<file path="src/rtl/loong_pkg.sv">
// Shared definitions for the loong round controller: S-box, FSM encoding,
// nibble addressing and the state helpers used by the round datapath.
package loong_pkg;

  // 16-entry S-box; entry i sits in bits [4*i +: 4]
  localparam logic [63:0] SBOX_TABLE = 64'h21748FE3DA09B65C;

  typedef enum logic [3:0] {
    LS_IDLE     = 4'd0,
    LS_ADDKEY   = 4'd1,
    LS_SUB      = 4'd2,
    LS_ROW_REQ  = 4'd3,
    LS_ROW_WAIT = 4'd4,
    LS_COL_REQ  = 4'd5,
    LS_COL_WAIT = 4'd6,
    LS_FINAL    = 4'd7,
    LS_DONE     = 4'd8,
    LS_ERR      = 4'd9
  } loong_state_e;

  // Bit offset of nibble [r][c] inside a 64-bit state word.
  function automatic int nib_idx(input int r, input int c);
    return 4 * (4 * r + c);
  endfunction

  function automatic logic [63:0] transpose(input logic [63:0] s);
    logic [63:0] t;
    t = 64'd0;
    for (int r = 0; r < 4; r++) begin
      for (int c = 0; c < 4; c++) begin
        t[nib_idx(r, c) +: 4] = s[nib_idx(c, r) +: 4];
      end
    end
    return t;
  endfunction

  // Round key: key rotated left by whole nibbles, round number folded into the low bits.
  function automatic logic [63:0] round_key(input logic [63:0] key, input logic [4:0] n);
    logic [127:0] dbl;
    dbl = {key, key} << {n[3:0], 2'b00};
    return dbl[127:64] ^ {59'd0, n};
  endfunction

endpackage

</file>
<file path="src/rtl/loong_sbox4.sv">
// Single 4-bit S-box lane, purely combinational.
module loong_sbox4
  import loong_pkg::*;
(
  input  logic [3:0] din,
  output logic [3:0] dout
);

  // table lookup for one nibble
  always_comb begin
    dout = SBOX_TABLE[{din, 2'b00} +: 4];
  end

endmodule

</file>
<file path="src/rtl/loong_round_ctrl.sv">
// Round controller for the loong 64-bit cipher. Row and column diffusion both go
// through one external mix engine over a req/ack handshake with a wait timeout.
module loong_round_ctrl
  import loong_pkg::*;
#(
  parameter int NUM_ROUNDS  = 16,
  parameter int MIX_TIMEOUT = 8
) (
  input  logic        clock,
  input  logic        rst,
  input  logic        start,
  input  logic [63:0] pt_in,
  input  logic [63:0] key_in,
  output logic        mix_req,
  output logic [63:0] mix_data,
  input  logic        mix_ack,
  input  logic [63:0] mix_result,
  output logic        busy,
  output logic        done,
  output logic [63:0] ct_out,
  output logic        err
);

  localparam logic [3:0] ST_IDLE     = LS_IDLE;
  localparam logic [3:0] ST_ADDKEY   = LS_ADDKEY;
  localparam logic [3:0] ST_SUB      = LS_SUB;
  localparam logic [3:0] ST_ROW_REQ  = LS_ROW_REQ;
  localparam logic [3:0] ST_ROW_WAIT = LS_ROW_WAIT;
  localparam logic [3:0] ST_COL_REQ  = LS_COL_REQ;
  localparam logic [3:0] ST_COL_WAIT = LS_COL_WAIT;
  localparam logic [3:0] ST_FINAL    = LS_FINAL;
  localparam logic [3:0] ST_DONE     = LS_DONE;
  localparam logic [3:0] ST_ERR      = LS_ERR;

  localparam int TW = $clog2(MIX_TIMEOUT) + 1;

  logic [3:0]    fsm_r;
  logic [63:0]   st_r;
  logic [63:0]   key_r;
  logic [4:0]    round_r;
  logic [TW-1:0] tmo_r;
  logic          mix_req_r;
  logic [63:0]   mix_data_r;
  logic          busy_r;
  logic          done_r;
  logic [63:0]   ct_r;
  logic          err_r;

  logic [63:0]   sub_s;
  logic [63:0]   rk_s;
  logic          tmo_hit_s;
  logic          last_round_s;

  for (genvar i = 0; i < 16; i++) begin : g_sbox
    loong_sbox4 u_sbox (
      .din  (st_r[4*i +: 4]),
      .dout (sub_s[4*i +: 4])
    );
  end

  // round_r equals NUM_ROUNDS in FINAL, so one key generator serves ADDKEY and FINAL
  assign rk_s         = round_key(key_r, round_r);
  assign tmo_hit_s    = (tmo_r == TW'(MIX_TIMEOUT - 1));
  assign last_round_s = ((round_r + 5'd1) >= 5'(NUM_ROUNDS));

  assign mix_req  = mix_req_r;
  assign mix_data = mix_data_r;
  assign busy     = busy_r;
  assign done     = done_r;
  assign ct_out   = ct_r;
  assign err      = err_r;

  // round sequencing, datapath and registered handshake outputs
  always_ff @(posedge clock or negedge rst) begin
    if (!rst) begin
      fsm_r      <= ST_IDLE;
      st_r       <= 64'd0;
      key_r      <= 64'd0;
      round_r    <= 5'd0;
      tmo_r      <= '0;
      mix_req_r  <= 1'b0;
      mix_data_r <= 64'd0;
      busy_r     <= 1'b0;
      done_r     <= 1'b0;
      ct_r       <= 64'd0;
      err_r      <= 1'b0;
    end else begin
      mix_req_r <= 1'b0;
      done_r    <= 1'b0;
      case (fsm_r)
        ST_IDLE: begin
          if (start) begin
            st_r    <= pt_in;
            key_r   <= key_in;
            round_r <= 5'd0;
            tmo_r   <= '0;
            err_r   <= 1'b0;
            busy_r  <= 1'b1;
            fsm_r   <= ST_ADDKEY;
          end else begin
            fsm_r <= ST_IDLE;
          end
        end
        ST_ADDKEY: begin
          st_r  <= st_r ^ rk_s;
          fsm_r <= ST_SUB;
        end
        ST_SUB: begin
          // request is launched together with the substituted state so data and req align
          st_r       <= sub_s;
          mix_data_r <= sub_s;
          mix_req_r  <= 1'b1;
          fsm_r      <= ST_ROW_REQ;
        end
        ST_ROW_REQ: begin
          tmo_r <= '0;
          fsm_r <= ST_ROW_WAIT;
        end
        ST_ROW_WAIT: begin
          if (mix_ack) begin
            st_r       <= mix_result;
            mix_data_r <= transpose(mix_result);
            mix_req_r  <= 1'b1;
            fsm_r      <= ST_COL_REQ;
          end else if (tmo_hit_s) begin
            err_r  <= 1'b1;
            busy_r <= 1'b0;
            fsm_r  <= ST_ERR;
          end else begin
            tmo_r <= tmo_r + TW'(1);
          end
        end
        ST_COL_REQ: begin
          tmo_r <= '0;
          fsm_r <= ST_COL_WAIT;
        end
        ST_COL_WAIT: begin
          if (mix_ack) begin
            st_r    <= transpose(mix_result);
            round_r <= round_r + 5'd1;
            fsm_r   <= last_round_s ? ST_FINAL : ST_ADDKEY;
          end else if (tmo_hit_s) begin
            err_r  <= 1'b1;
            busy_r <= 1'b0;
            fsm_r  <= ST_ERR;
          end else begin
            tmo_r <= tmo_r + TW'(1);
          end
        end
        ST_FINAL: begin
          st_r   <= st_r ^ rk_s;
          ct_r   <= st_r ^ rk_s;
          busy_r <= 1'b0;
          done_r <= 1'b1;
          fsm_r  <= ST_DONE;
        end
        ST_DONE: begin
          fsm_r <= ST_IDLE;
        end
        ST_ERR: begin
          fsm_r <= ST_IDLE;
        end
        default: begin
          busy_r <= 1'b0;
          fsm_r  <= ST_IDLE;
        end
      endcase
    end
  end

endmodule
</file>
<file path="config.mk">
export PLATFORM = asap7
export DESIGN_NAME = loong_round_ctrl
export DESIGN_NICKNAME = d
export VERILOG_FILES = /design/src/rtl/loong_pkg.sv /design/src/rtl/loong_sbox4.sv /design/src/rtl/loong_round_ctrl.sv
export SDC_FILE = /design/constraint.sdc
export NUM_CORES = 1
export LEC_CHECK = 0
export BUFFER_PORTS_ARGS = -buffer_cell BUFx2_ASAP7_75t_R
export CORE_ASPECT_RATIO = 1.5
export CORE_MARGIN = 0.75
export CORE_UTILIZATION = 50
export CORNER = BC
export CTS_CLUSTER_DIAMETER = 20
export DETAILED_ROUTE_END_ITERATION = 6
export PLACE_DENSITY = 0.85
export RECOVER_POWER = 25
export SLEW_MARGIN = 30
export SYNTH_ARGS = -nofsm -noshare
export SYNTH_HDL_FRONTEND = slang
export SYNTH_SLANG_ARGS = --single-unit
</file>
<file path="constraint.sdc">
# times in ps, capacitances in fF
create_clock -name clock -period 234 [get_ports clock]
set_input_delay 46.8 -clock clock [delete_from_list [all_inputs] [get_ports clock]]
set_output_delay 46.8 -clock clock [all_outputs]
set_load 1 [all_outputs]
</file>
==> impl_results.md, run 1 <==
- Status: finished, violations left
- Failing checks: negative setup slack
- Worst R2R Setup Slack: -33 ps
- Sink Count: 273
- Bufs and invs on worst path: 3
- Die Y: 32.9 µm
- VDD IR max: around 19 mV
- # DRC: 0
- Crit-path slowest cell: DFFASRHQNx1
- MaxCap Viol Count: 0
- CORE AREA: ~650 µm²
- Global Route Usage Sum: 0.154
- Site Rows: 116
- Most frequent cells in the layout: BUFx2, AO21x1, INVx1
- CTS H-Tree Depth: 1
- Critical path type: reg -> reg
- Final Non-Filler Cells: 3,606
- Startpoint types: register
- ANT cells: 0
- Worst path required time: 285 ps
- Most frequent CP cell: OA211x2
- Worst-Margin Slew: ~190 ps
- Number of fillers in the final layout: 3,342
- Most common cell after layout, fill and taps aside: BUFx2
- Cell Pwr Density: 49,100 nW/µm²
- Clock root cell: BUFx8
- Placer congestion estimate: 0.637
- Placed wire-length estimate: slightly below 8 mm
- Count of final hold-check violations: 0
- Routed wl M4: 1.47 mm
- Syn avg cell area: between 0.1 and 0.15 µm²
- Syn Inst Count: 2,661
- Initial Utilization: 0.502
- WL/cell: 2.73 µm
- Clk_skew: just over 7 ps
- Max Fanout on Critical Path: 34
- CTS tree: done
- Worst skew pair latency: 69 ps
- Synth Warn #: 1
- WL M2: 2.83 mm
- Arrival time at the worst endpoint: roughly 320 ps
- Final setup fails: 130
- DR iter-0 viols: 795
- Hold Path Class: in -> reg
- Pin count of the biggest net entering global routing: 66
- Fmax: 3.74 GHz
- Leak: about 230 nW
- CTS Buffer Depth: 3
- Slew Limit Fails: 0
- Kind of cell adding the most delay to the critical path: compound AO/OA/AOI/OAI gates
- Ports: 328
- Top Layer Used: M7
- Total Routed Length: between 9 and 10 mm
- RSZ-0062 raised after global routing: yes
- Setup WS pre-CTS: -24.8 ps
- Core Util, Final: 0.603
- Grt total ovfl: 0
- DRT antenna net count: 0
- Netlist cell types: 40
- P&R area growth vs syn: 20.1%
- Fin crit share: 1.14
- First drt pass iteration count: 4
- Critical path's largest stage delay: just over 50 ps
- Max-slew headroom: 0.412
- Placed Instances: 3,473
- Fin worst setup slack: -33.1 ps
- Period minus WS final: 267 ps
- Die X: 22.4 µm
- Worst hold slack: 1.53 ps
- Routed length on M3: 5.04 mm
- CP endpoint kind: register
- TritonCTS Buffers: 16
- Synth Flop Type: DFFASRHQNx1
- Worst-path cell chain: BUFx6f, BUFx12f, NAND2x2, OA211x2, OR3x1, OA211x2, AOI21x1, BUFx3, OAI21x1, AOI22x1
- Async SR Flop Fraction: 1.00
- Port bufs: between 300 and 400
- Die area: about 740 µm²
- Vias: ~29,000
- Fin nets: 3,561
- Mapped Area: 329 µm²
- Seq cells post-synth: 273
- Share of layout cells above drive strength 1: 0.395
- Routed vias/inst: 8.12
- Global-route wire length before repair: 14.3 mm
- Vias in the first global route: 25,000
- Clock slew at reported path FFs: 16 ps
- Sequential fraction of the synthesis area: 0.315
==> worst paths after layout <==
path	from	to	cells after the start
worst min register to register	tmo_r[3]	tmo_r[3]	1
min in group asynchronous	rst	mix_data[55]	3
worst min-delay path	key_in[18]	key_r[18]	3
worst max-delay path	round_r[1]	st_r[62]	10
worst max register to register	round_r[1]	st_r[62]	10
max in group asynchronous	rst	ct_out[13]	4
==> flip-flops by register name, indices dropped and copies added, names as in the netlist <==
| name | cells |
|---|---|
| ct_out | 64 |
| round_r | 5 |
| err | 1 |
| mix_req | 1 |
| mix_data | 64 |
| tmo_r | 4 |
| busy | 1 |
| done | 1 |
| key_r | 64 |
| st_r | 64 |
| fsm_r | 4 |
==> cells in the mapped netlist (2+ instances only) <==
library cell | count | area (µm²)
AO21x1 | 299 | 26.2
INVx1 | 279 | 12.2
DFFASRHQNx1 | 273 | 103
BUFx2 | 213 | 15.5
NAND2x1 | 201 | 17.6
OA211x2 | 186 | 21.7
AND3x1 | 154 | 13.5
OR3x1 | 151 | 13.2
OA21x2 | 141 | 14.4
AND2x2 | 136 | 11.9
NOR2x1 | 101 | 8.84
XNOR2x2 | 93 | 14.9
AOI21x1 | 90 | 10.5
OAI21x1 | 55 | 6.42
AO221x1 | 40 | 5.83
AO22x1 | 35 | 4.59
AOI211x1 | 31 | 5.42
OR2x2 | 26 | 2.27
OR4x1 | 20 | 2.04
AO32x1 | 19 | 2.22
BUFx3 | 19 | 1.66
AOI22x1 | 18 | 2.62
AND4x1 | 12 | 1.22
OAI22x1 | 12 | 1.75
NAND3x1 | 11 | 1.76
AO222x2 | 10 | 1.75
AOI221x1 | 6 | 1.22
OA22x2 | 5 | 0.729
XOR2x2 | 5 | 0.802
BUFx4f | 4 | 0.467
BUFx6f | 4 | 0.583
AND4x2 | 2 | 0.233
AO211x2 | 2 | 0.467
XNOR2x1 | 2 | 0.350
==> power breakdown <==
| group | internal (mW) | leakage [nW] | switching (mW) |
|---|---|---|---|
| sequential | 3.12 | 32.2 | 0.989 |
| combinational | 7.13 | 191 | 6.75 |
| clock | 0.732 | 6.38 | 0.675 |
| total | 11.0 | 230 | 8.41 |
==> through the flow <==
step,power (mW),area [µm²],setup TNS [ps]
detailed placement,17.6,378,-1529
global placement,17.5,378,-1252
global route,19.9,395,-2860
CTS,19.1,394,-1710
floorplan,14.8,341,-13.1
finish,19.4,395,-2576
==> area by class of cell <==
type	count	area [µm²]	share of cell area
Multi-Input combinational cell	1865	196	0.497
Sequential cell	273	103	0.262
Timing Repair Buffer	655	57.2	0.145
Inverter	281	12.4	0.0313
Tie cell	273	11.9	0.0302
Tap cell	232	6.77	0.0171
Clock buffer	21	5.89	0.0149
Clock inverter	6	1.02	0.00258
==> layer usage <==
metal | track usage | vias to the layer above
M5 | 0.0451 | 8
M7 | 0 | -
M2 | 0.336 | 15800
M4 | 0.0330 | 318
M6 | 0 | 2
M1 | - | 10400
M3 | 0.335 | 2814
==> tightest hold or removal path, delay by kind of cell <==
| kind | cells | cell delay (ps) |
|---|---|---|
| buffers and inverters | 2 | 23 |
| AOI/OAI and AO/OA | 1 | 14 |
==> kinds of logic (layout without fill, tap and decap cells) <==
logic type	after synthesis	in the layout	share of synthesized area
AOI/OAI and AO/OA	950	950	0.322
and+or+nand+nor	815	815	0.221
buffers and inverters	522	963	0.0933
DFF	273	273	0.315
xor gates and xnor gates	100	100	0.0489
other	1	273	0.000133
==> what timing repair did <==
action / 4_1_cts / 5_1_grt
endpoints found under the hold margin: 98 / 1
resized for setup: 31 / 20
hold buffers: 96 / 1
setup buffers: 3 / 4
endpoints found under the setup margin: 128 / 162
cloned: 0 / 2
pin swaps: 11 / 14
Note: power is estimated with default switching activity, not from simulation.
==> run 2: changes to the inputs <==
Settings changed: ABC_AREA set to 0, CTS_BUF_LIST set to BUFx8_ASAP7_75t_R.
==> impl_results.md, run 2 (synthesized netlist as in run 1, its figures left out) <==
- Status: finished, violations left
- Failing checks: negative setup slack
- Pin count of the biggest net entering global routing: 66
- Max-slew headroom: 0.416
- CTS Buffer Depth: 3
- Placer congestion estimate: 0.637
- Site Rows: 116
- Leak: 231 nW
- Worst path required time: 287 ps
- Arrival time at the worst endpoint: 319 ps
- Critical path's largest stage delay: 51 ps
- Final setup fails: between 100 and 150
- Worst-Margin Slew: about 190 ps
- Clk_skew: 4.75 ps
- Number of fillers in the final layout: about 3,300
- Global Route Usage Sum: 0.154
- Die area: about 740 µm²
- Port bufs: 327
- Grt total ovfl: 0
- Total Routed Length: between 9 and 10 mm
- CTS tree: done
- Worst skew pair latency: 69 ps
- CTS H-Tree Depth: 1
- Die X: 22.4 µm
- ANT cells: 0
- Fmax: 3.76 GHz
- Fin crit share: 1.14
- Max Fanout on Critical Path: 15
- Global-route wire length before repair: between 10 and 15 mm
- WL/cell: 2.73 µm
- Routed vias/inst: a little over 8
- P&R area growth vs syn: 20.2%
- Worst R2R Setup Slack: -32 ps
- Final Power: 19.5 mW
- Clock slew at reported path FFs: 14 ps
- MaxCap Viol Count: 0
- Hold Path Class: in -> reg
- Initial Utilization: 0.502
- TritonCTS Buffers: 30
- Startpoint types: register
- Slew Limit Fails: 0
- Period minus WS final: 266 ps
- Most frequent cells in the layout: BUFx2, INVx1, AO21x1
- Placed wire-length estimate: 7.77 mm
- Ports: 328
- Core Util, Final: 0.604
- Clock root cell: BUFx8
- CP endpoint kind: register
- Sink Count: about 270
- DRT antenna net count: 0
- Count of final hold-check violations: 0
- Worst-path cell chain: BUFx6f, BUFx4f, NAND2x1, OA211x2, OR3x1, AND2x2, BUFx3, AOI21x1, XNOR2x2, OA21x2
- RSZ-0062 raised after global routing: yes
- Cell Pwr Density: 49,300 nW/µm²
- CORE AREA: 655 µm²
- Vias in the first global route: 25,100
- First drt pass iteration count: 4
- DR iter-0 viols: approximately 750
- VDD IR max: 16.3 mV
- Vias: 29,400
- Crit-path slowest cell: DFFASRHQNx1
- Most common cell after layout, fill and taps aside: BUFx2
- # DRC: 0
- Critical path type: reg -> reg
- Fin nets: 3,564
- Die Y: ~33 µm
- Fin worst setup slack: -31.7 ps
- Share of layout cells above drive strength 1: 0.395
==> run 2: changes by cell type in the layout (fill, tap and decap cells not counted), moves of 4 or more <==
cell / delta
BUFx16f: -13
BUFx2: -16
BUFx8: +37
INVx1: +6
INVx2: +7
NAND2x1: +4
NAND2x2: -4
==> run 2: what timing repair did <==
| item | CTS | global route |
|---|---|---|
| pin swaps | 12 | 16 |
| hold buffers | 80 | 0 |
| gates cloned | 0 | 5 |
| setup buffers | 3 | 7 |
| endpoints found under the hold margin | 98 | 0 |
| gates resized for setup | 29 | 19 |
| endpoints found under the setup margin | 128 | 144 |
==> run 2: final timing paths <==
path                                 start    endpoint  cells past startpoint
worst max-delay path            round_r[1]  ct_out[43]                     10
worst min-delay path             key_in[2]    key_r[2]                      3
worst max register to register  round_r[1]  ct_out[43]                     10
worst min register to register    tmo_r[3]    tmo_r[3]                      1
max in group asynchronous              rst   ct_out[8]                      3
min in group asynchronous              rst  ct_out[46]                      2
==> run 2: per-stage QoR <==
| step | hold WS, ps | instance area [µm²] | cells | worst slack [ps] | TNS, ps |
|---|---|---|---|---|---|
| final | 1.21 | 395 | 3623 | -31.7 | -2819 |
| after CTS | 0.00495 | 393 | 3611 | -22.1 | -1523 |
| after global placement | 36.7 | 378 | 3473 | -23.4 | -1252 |
| after floorplan | 29.9 | 341 | 2933 | -3.42 | -13.1 |
| after global routing | 0.0350 | 395 | 3623 | -31.5 | -2882 |
| after detailed placement | 37.1 | 378 | 3473 | -24.8 | -1529 |
==> run 2: layout make-up <==
cell class	instances	area, µm²	area share
Timing Repair Buffer	644	57.0	0.144
Clock inverter	14	0.744	0.00188
Tap cell	232	6.77	0.0171
Tie cell	273	11.9	0.0302
Sequential cell	273	103	0.262
Multi-Input combinational cell	1865	196	0.496
Clock buffer	41	7.17	0.0181
Inverter	281	12.4	0.0313
==> run 2: critical path, delay by kind of cell, from the launching register on <==
family | cells | cell delay, ps
AO/OA/AOI/OAI | 3 | 60
XOR/XNOR | 1 | 26
buffers and inverters | 3 | 58
flip-flops | 1 | 51
AND/OR/NAND/NOR | 3 | 44
==> run 2: layer usage <==
layer  vias to the layer above  routed length, µm  GRT usage
M3                        2810               5070      0.332
M1                       10400                  -          -
M6                           2                  5          0
M7                           -                  1          0
M5                           8                519     0.0501
M4                         351               1460     0.0318
M2                       15800               2850      0.337
==> run 2: power breakdown <==
| part | total [mW] | internal [mW] | switching (mW) |
|---|---|---|---|
| clock network | 1.47 | 0.804 | 0.664 |
| registers | 4.11 | 3.13 | 0.983 |
| logic | 13.9 | 7.17 | 6.76 |
==> run 3: changes to the inputs <==
Settings changed: SETUP_SLACK_MARGIN set to 40.0.
==> impl_results.md, run 3 (synthesized netlist as in run 1, its figures left out) <==
- CTS Buffer Depth: 3
- Site Rows: around 120
- Final Power: 19.3 mW
- Critical path type: reg -> reg
- Fin worst setup slack: -21.4 ps
- Period minus WS final: between 200 and 300 ps
- Worst skew pair latency: about 69 ps
- DR iter-0 viols: 963
- RSZ-0062 raised after global routing: yes
- Final setup fails: 140
- Most common cell after layout, fill and taps aside: BUFx2
- Clk_skew: 6.56 ps
- Die Y: 32.9 µm
- Count of final hold-check violations: 0
- Reg2Reg Depth: 9
- Vias: 29,400
- Worst-Margin Slew: just under 200 ps
- # DRC: 0
- Global-route wire length before repair: 14.3 mm
- WL M2: 2.87 mm
- Ports: 328
- Fin nets: 3,598
- WL/cell: 2.70 µm
- Worst Hold Depth: 3
- Vias in the first global route: 25,000
- Arrival time at the worst endpoint: 308 ps
- Sink Count: 273
- First drt pass iteration count: 4
- Port bufs: about 330
- Slew Limit Fails: 0
- Hold Path Class: in -> reg
- Placed wire-length estimate: 7.88 mm
- Grt total ovfl: 0
- Routed vias/inst: 8.04
- Placer congestion estimate: 0.654
- CTS tree: done
- Max Fanout on Critical Path: 27
- Setup TNS: -1585 ps
- ANT cells: 0
- MaxCap Viol Count: 0
- TritonCTS Buffers: 30
- Routed wl M4: 1.49 mm
- Number of fillers in the final layout: roughly 3,400
- Total Routed Length: 9.87 mm
- Cell Pwr Density: 48,800 nW/µm²
- CTS H-Tree Depth: 1
- Die area: around 740 µm²
- Share of layout cells above drive strength 1: 0.401
- Fin crit share: 1.09
- Clock slew at reported path FFs: ~12 ps
- Setup WS pre-CTS: -17.0 ps
- Leak: 230 nW
- Pin count of the biggest net entering global routing: 41
- Fmax: 3.92 GHz
- Status: finished, violations left
- Worst path required time: 286 ps
- P&R area growth vs syn: 20.6%
- CP endpoint kind: register
- Failing checks: negative setup slack
- VDD IR max: roughly 17 mV
- Max-slew headroom: 0.391
- Routed length on M3: 5.08 mm
- Global Route Usage Sum: 0.155
- Clock root cell: BUFx8
- Initial Utilization: 0.502
- DRT antenna net count: 0
- Startpoint types: register
- Die X: 22.4 µm
- Most frequent cells in the layout: BUFx2, INVx1, AO21x1
- Post-route cell area: 396 µm²
- CORE AREA: 655 µm²
- Cell Area, Placed: 378 µm²
-- run 3: cell count changes in the layout (fill, tap and decap cells not counted), moves of 4 or more --
cell | previous run | this run
BUFx6f | 68 | 63
BUFx8 | 41 | 34
BUFx3 | 146 | 156
BUFx24 | 4 | 0
INVx1 | 282 | 287
BUFx2 | 416 | 448
-- run 3: repair_timing --
| item | CTS | global route |
|---|---|---|
| hold buffers | 114 | 0 |
| pin swaps | 25 | 21 |
| cloned | 0 | 0 |
| setup buffers | 5 | 2 |
| endpoints found under the hold margin | 92 | 0 |
| setup endpoints to repair | 250 | 289 |
| resized for setup | 29 | 9 |
-- run 3: path summary, 6_finish.rpt --
kind	startpoint	end	slack, ps
setup / recovery	round_r[1]	ct_out[43]	-21
hold / removal	key_in[58]	key_r[58]	4
setup reg to reg	round_r[1]	ct_out[43]	-21
hold reg to reg	tmo_r[3]	tmo_r[3]	39
max in group asynchronous	rst	mix_data[29]	100
min in group asynchronous	rst	key_r[32]	34
-- run 3: stage by stage --
stage	cells	util	hold slack (ps)
after floorplan	2933	-	29.9
after global routing	3656	0.606	0.187
after CTS	3654	0.605	0.0225
after detailed placement	3481	0.578	37.1
final	3656	0.606	4.18
after global placement	3481	0.578	37.1
-- run 3: power by group --
part | switching, mW | leakage, nW | internal [mW] | total (mW)
logic | 6.74 | 192 | 7.11 | 13.9
clock network | 0.658 | 5.76 | 0.681 | 1.34
registers | 1.02 | 32.2 | 3.13 | 4.15
total | 8.41 | 230 | 10.9 | 19.3
-- run 3: cell type report --
| cell class | instances | area, µm² | share of cell area |
|---|---|---|---|
| Sequential cell | 273 | 103 | 0.261 |
| Clock buffer | 34 | 5.95 | 0.0150 |
| Timing Repair Buffer | 678 | 58.2 | 0.147 |
| Inverter | 281 | 12.4 | 0.0314 |
| Multi-Input combinational cell | 1865 | 196 | 0.495 |
| Tie cell | 273 | 11.9 | 0.0301 |
| Clock inverter | 20 | 1.31 | 0.00331 |
| Tap cell | 232 | 6.77 | 0.0171 |
-- run 3: metal layers --
metal / up-vias / part of all wire / global-route usage
M2: 15700 / 0.29 / 0.338
M5: 4 / 0.043 / 0.0447
M7: - / 0 / 0
M1: 10500 / - / -
M4: 314 / 0.15 / 0.0355
M6: 0 / 0.00081 / 0
M3: 2894 / 0.51 / 0.334
-- run 3: critical path, cell delays in order (launching register included) --
cell         delay, ps
DFFASRHQNx1         42
BUFx6f              21
BUFx12f             20
NAND2x1              9
OA211x2             29
OR3x1               23
AND3x1              16
AOI21x1             23
XNOR2x2             28
OA21x2              15
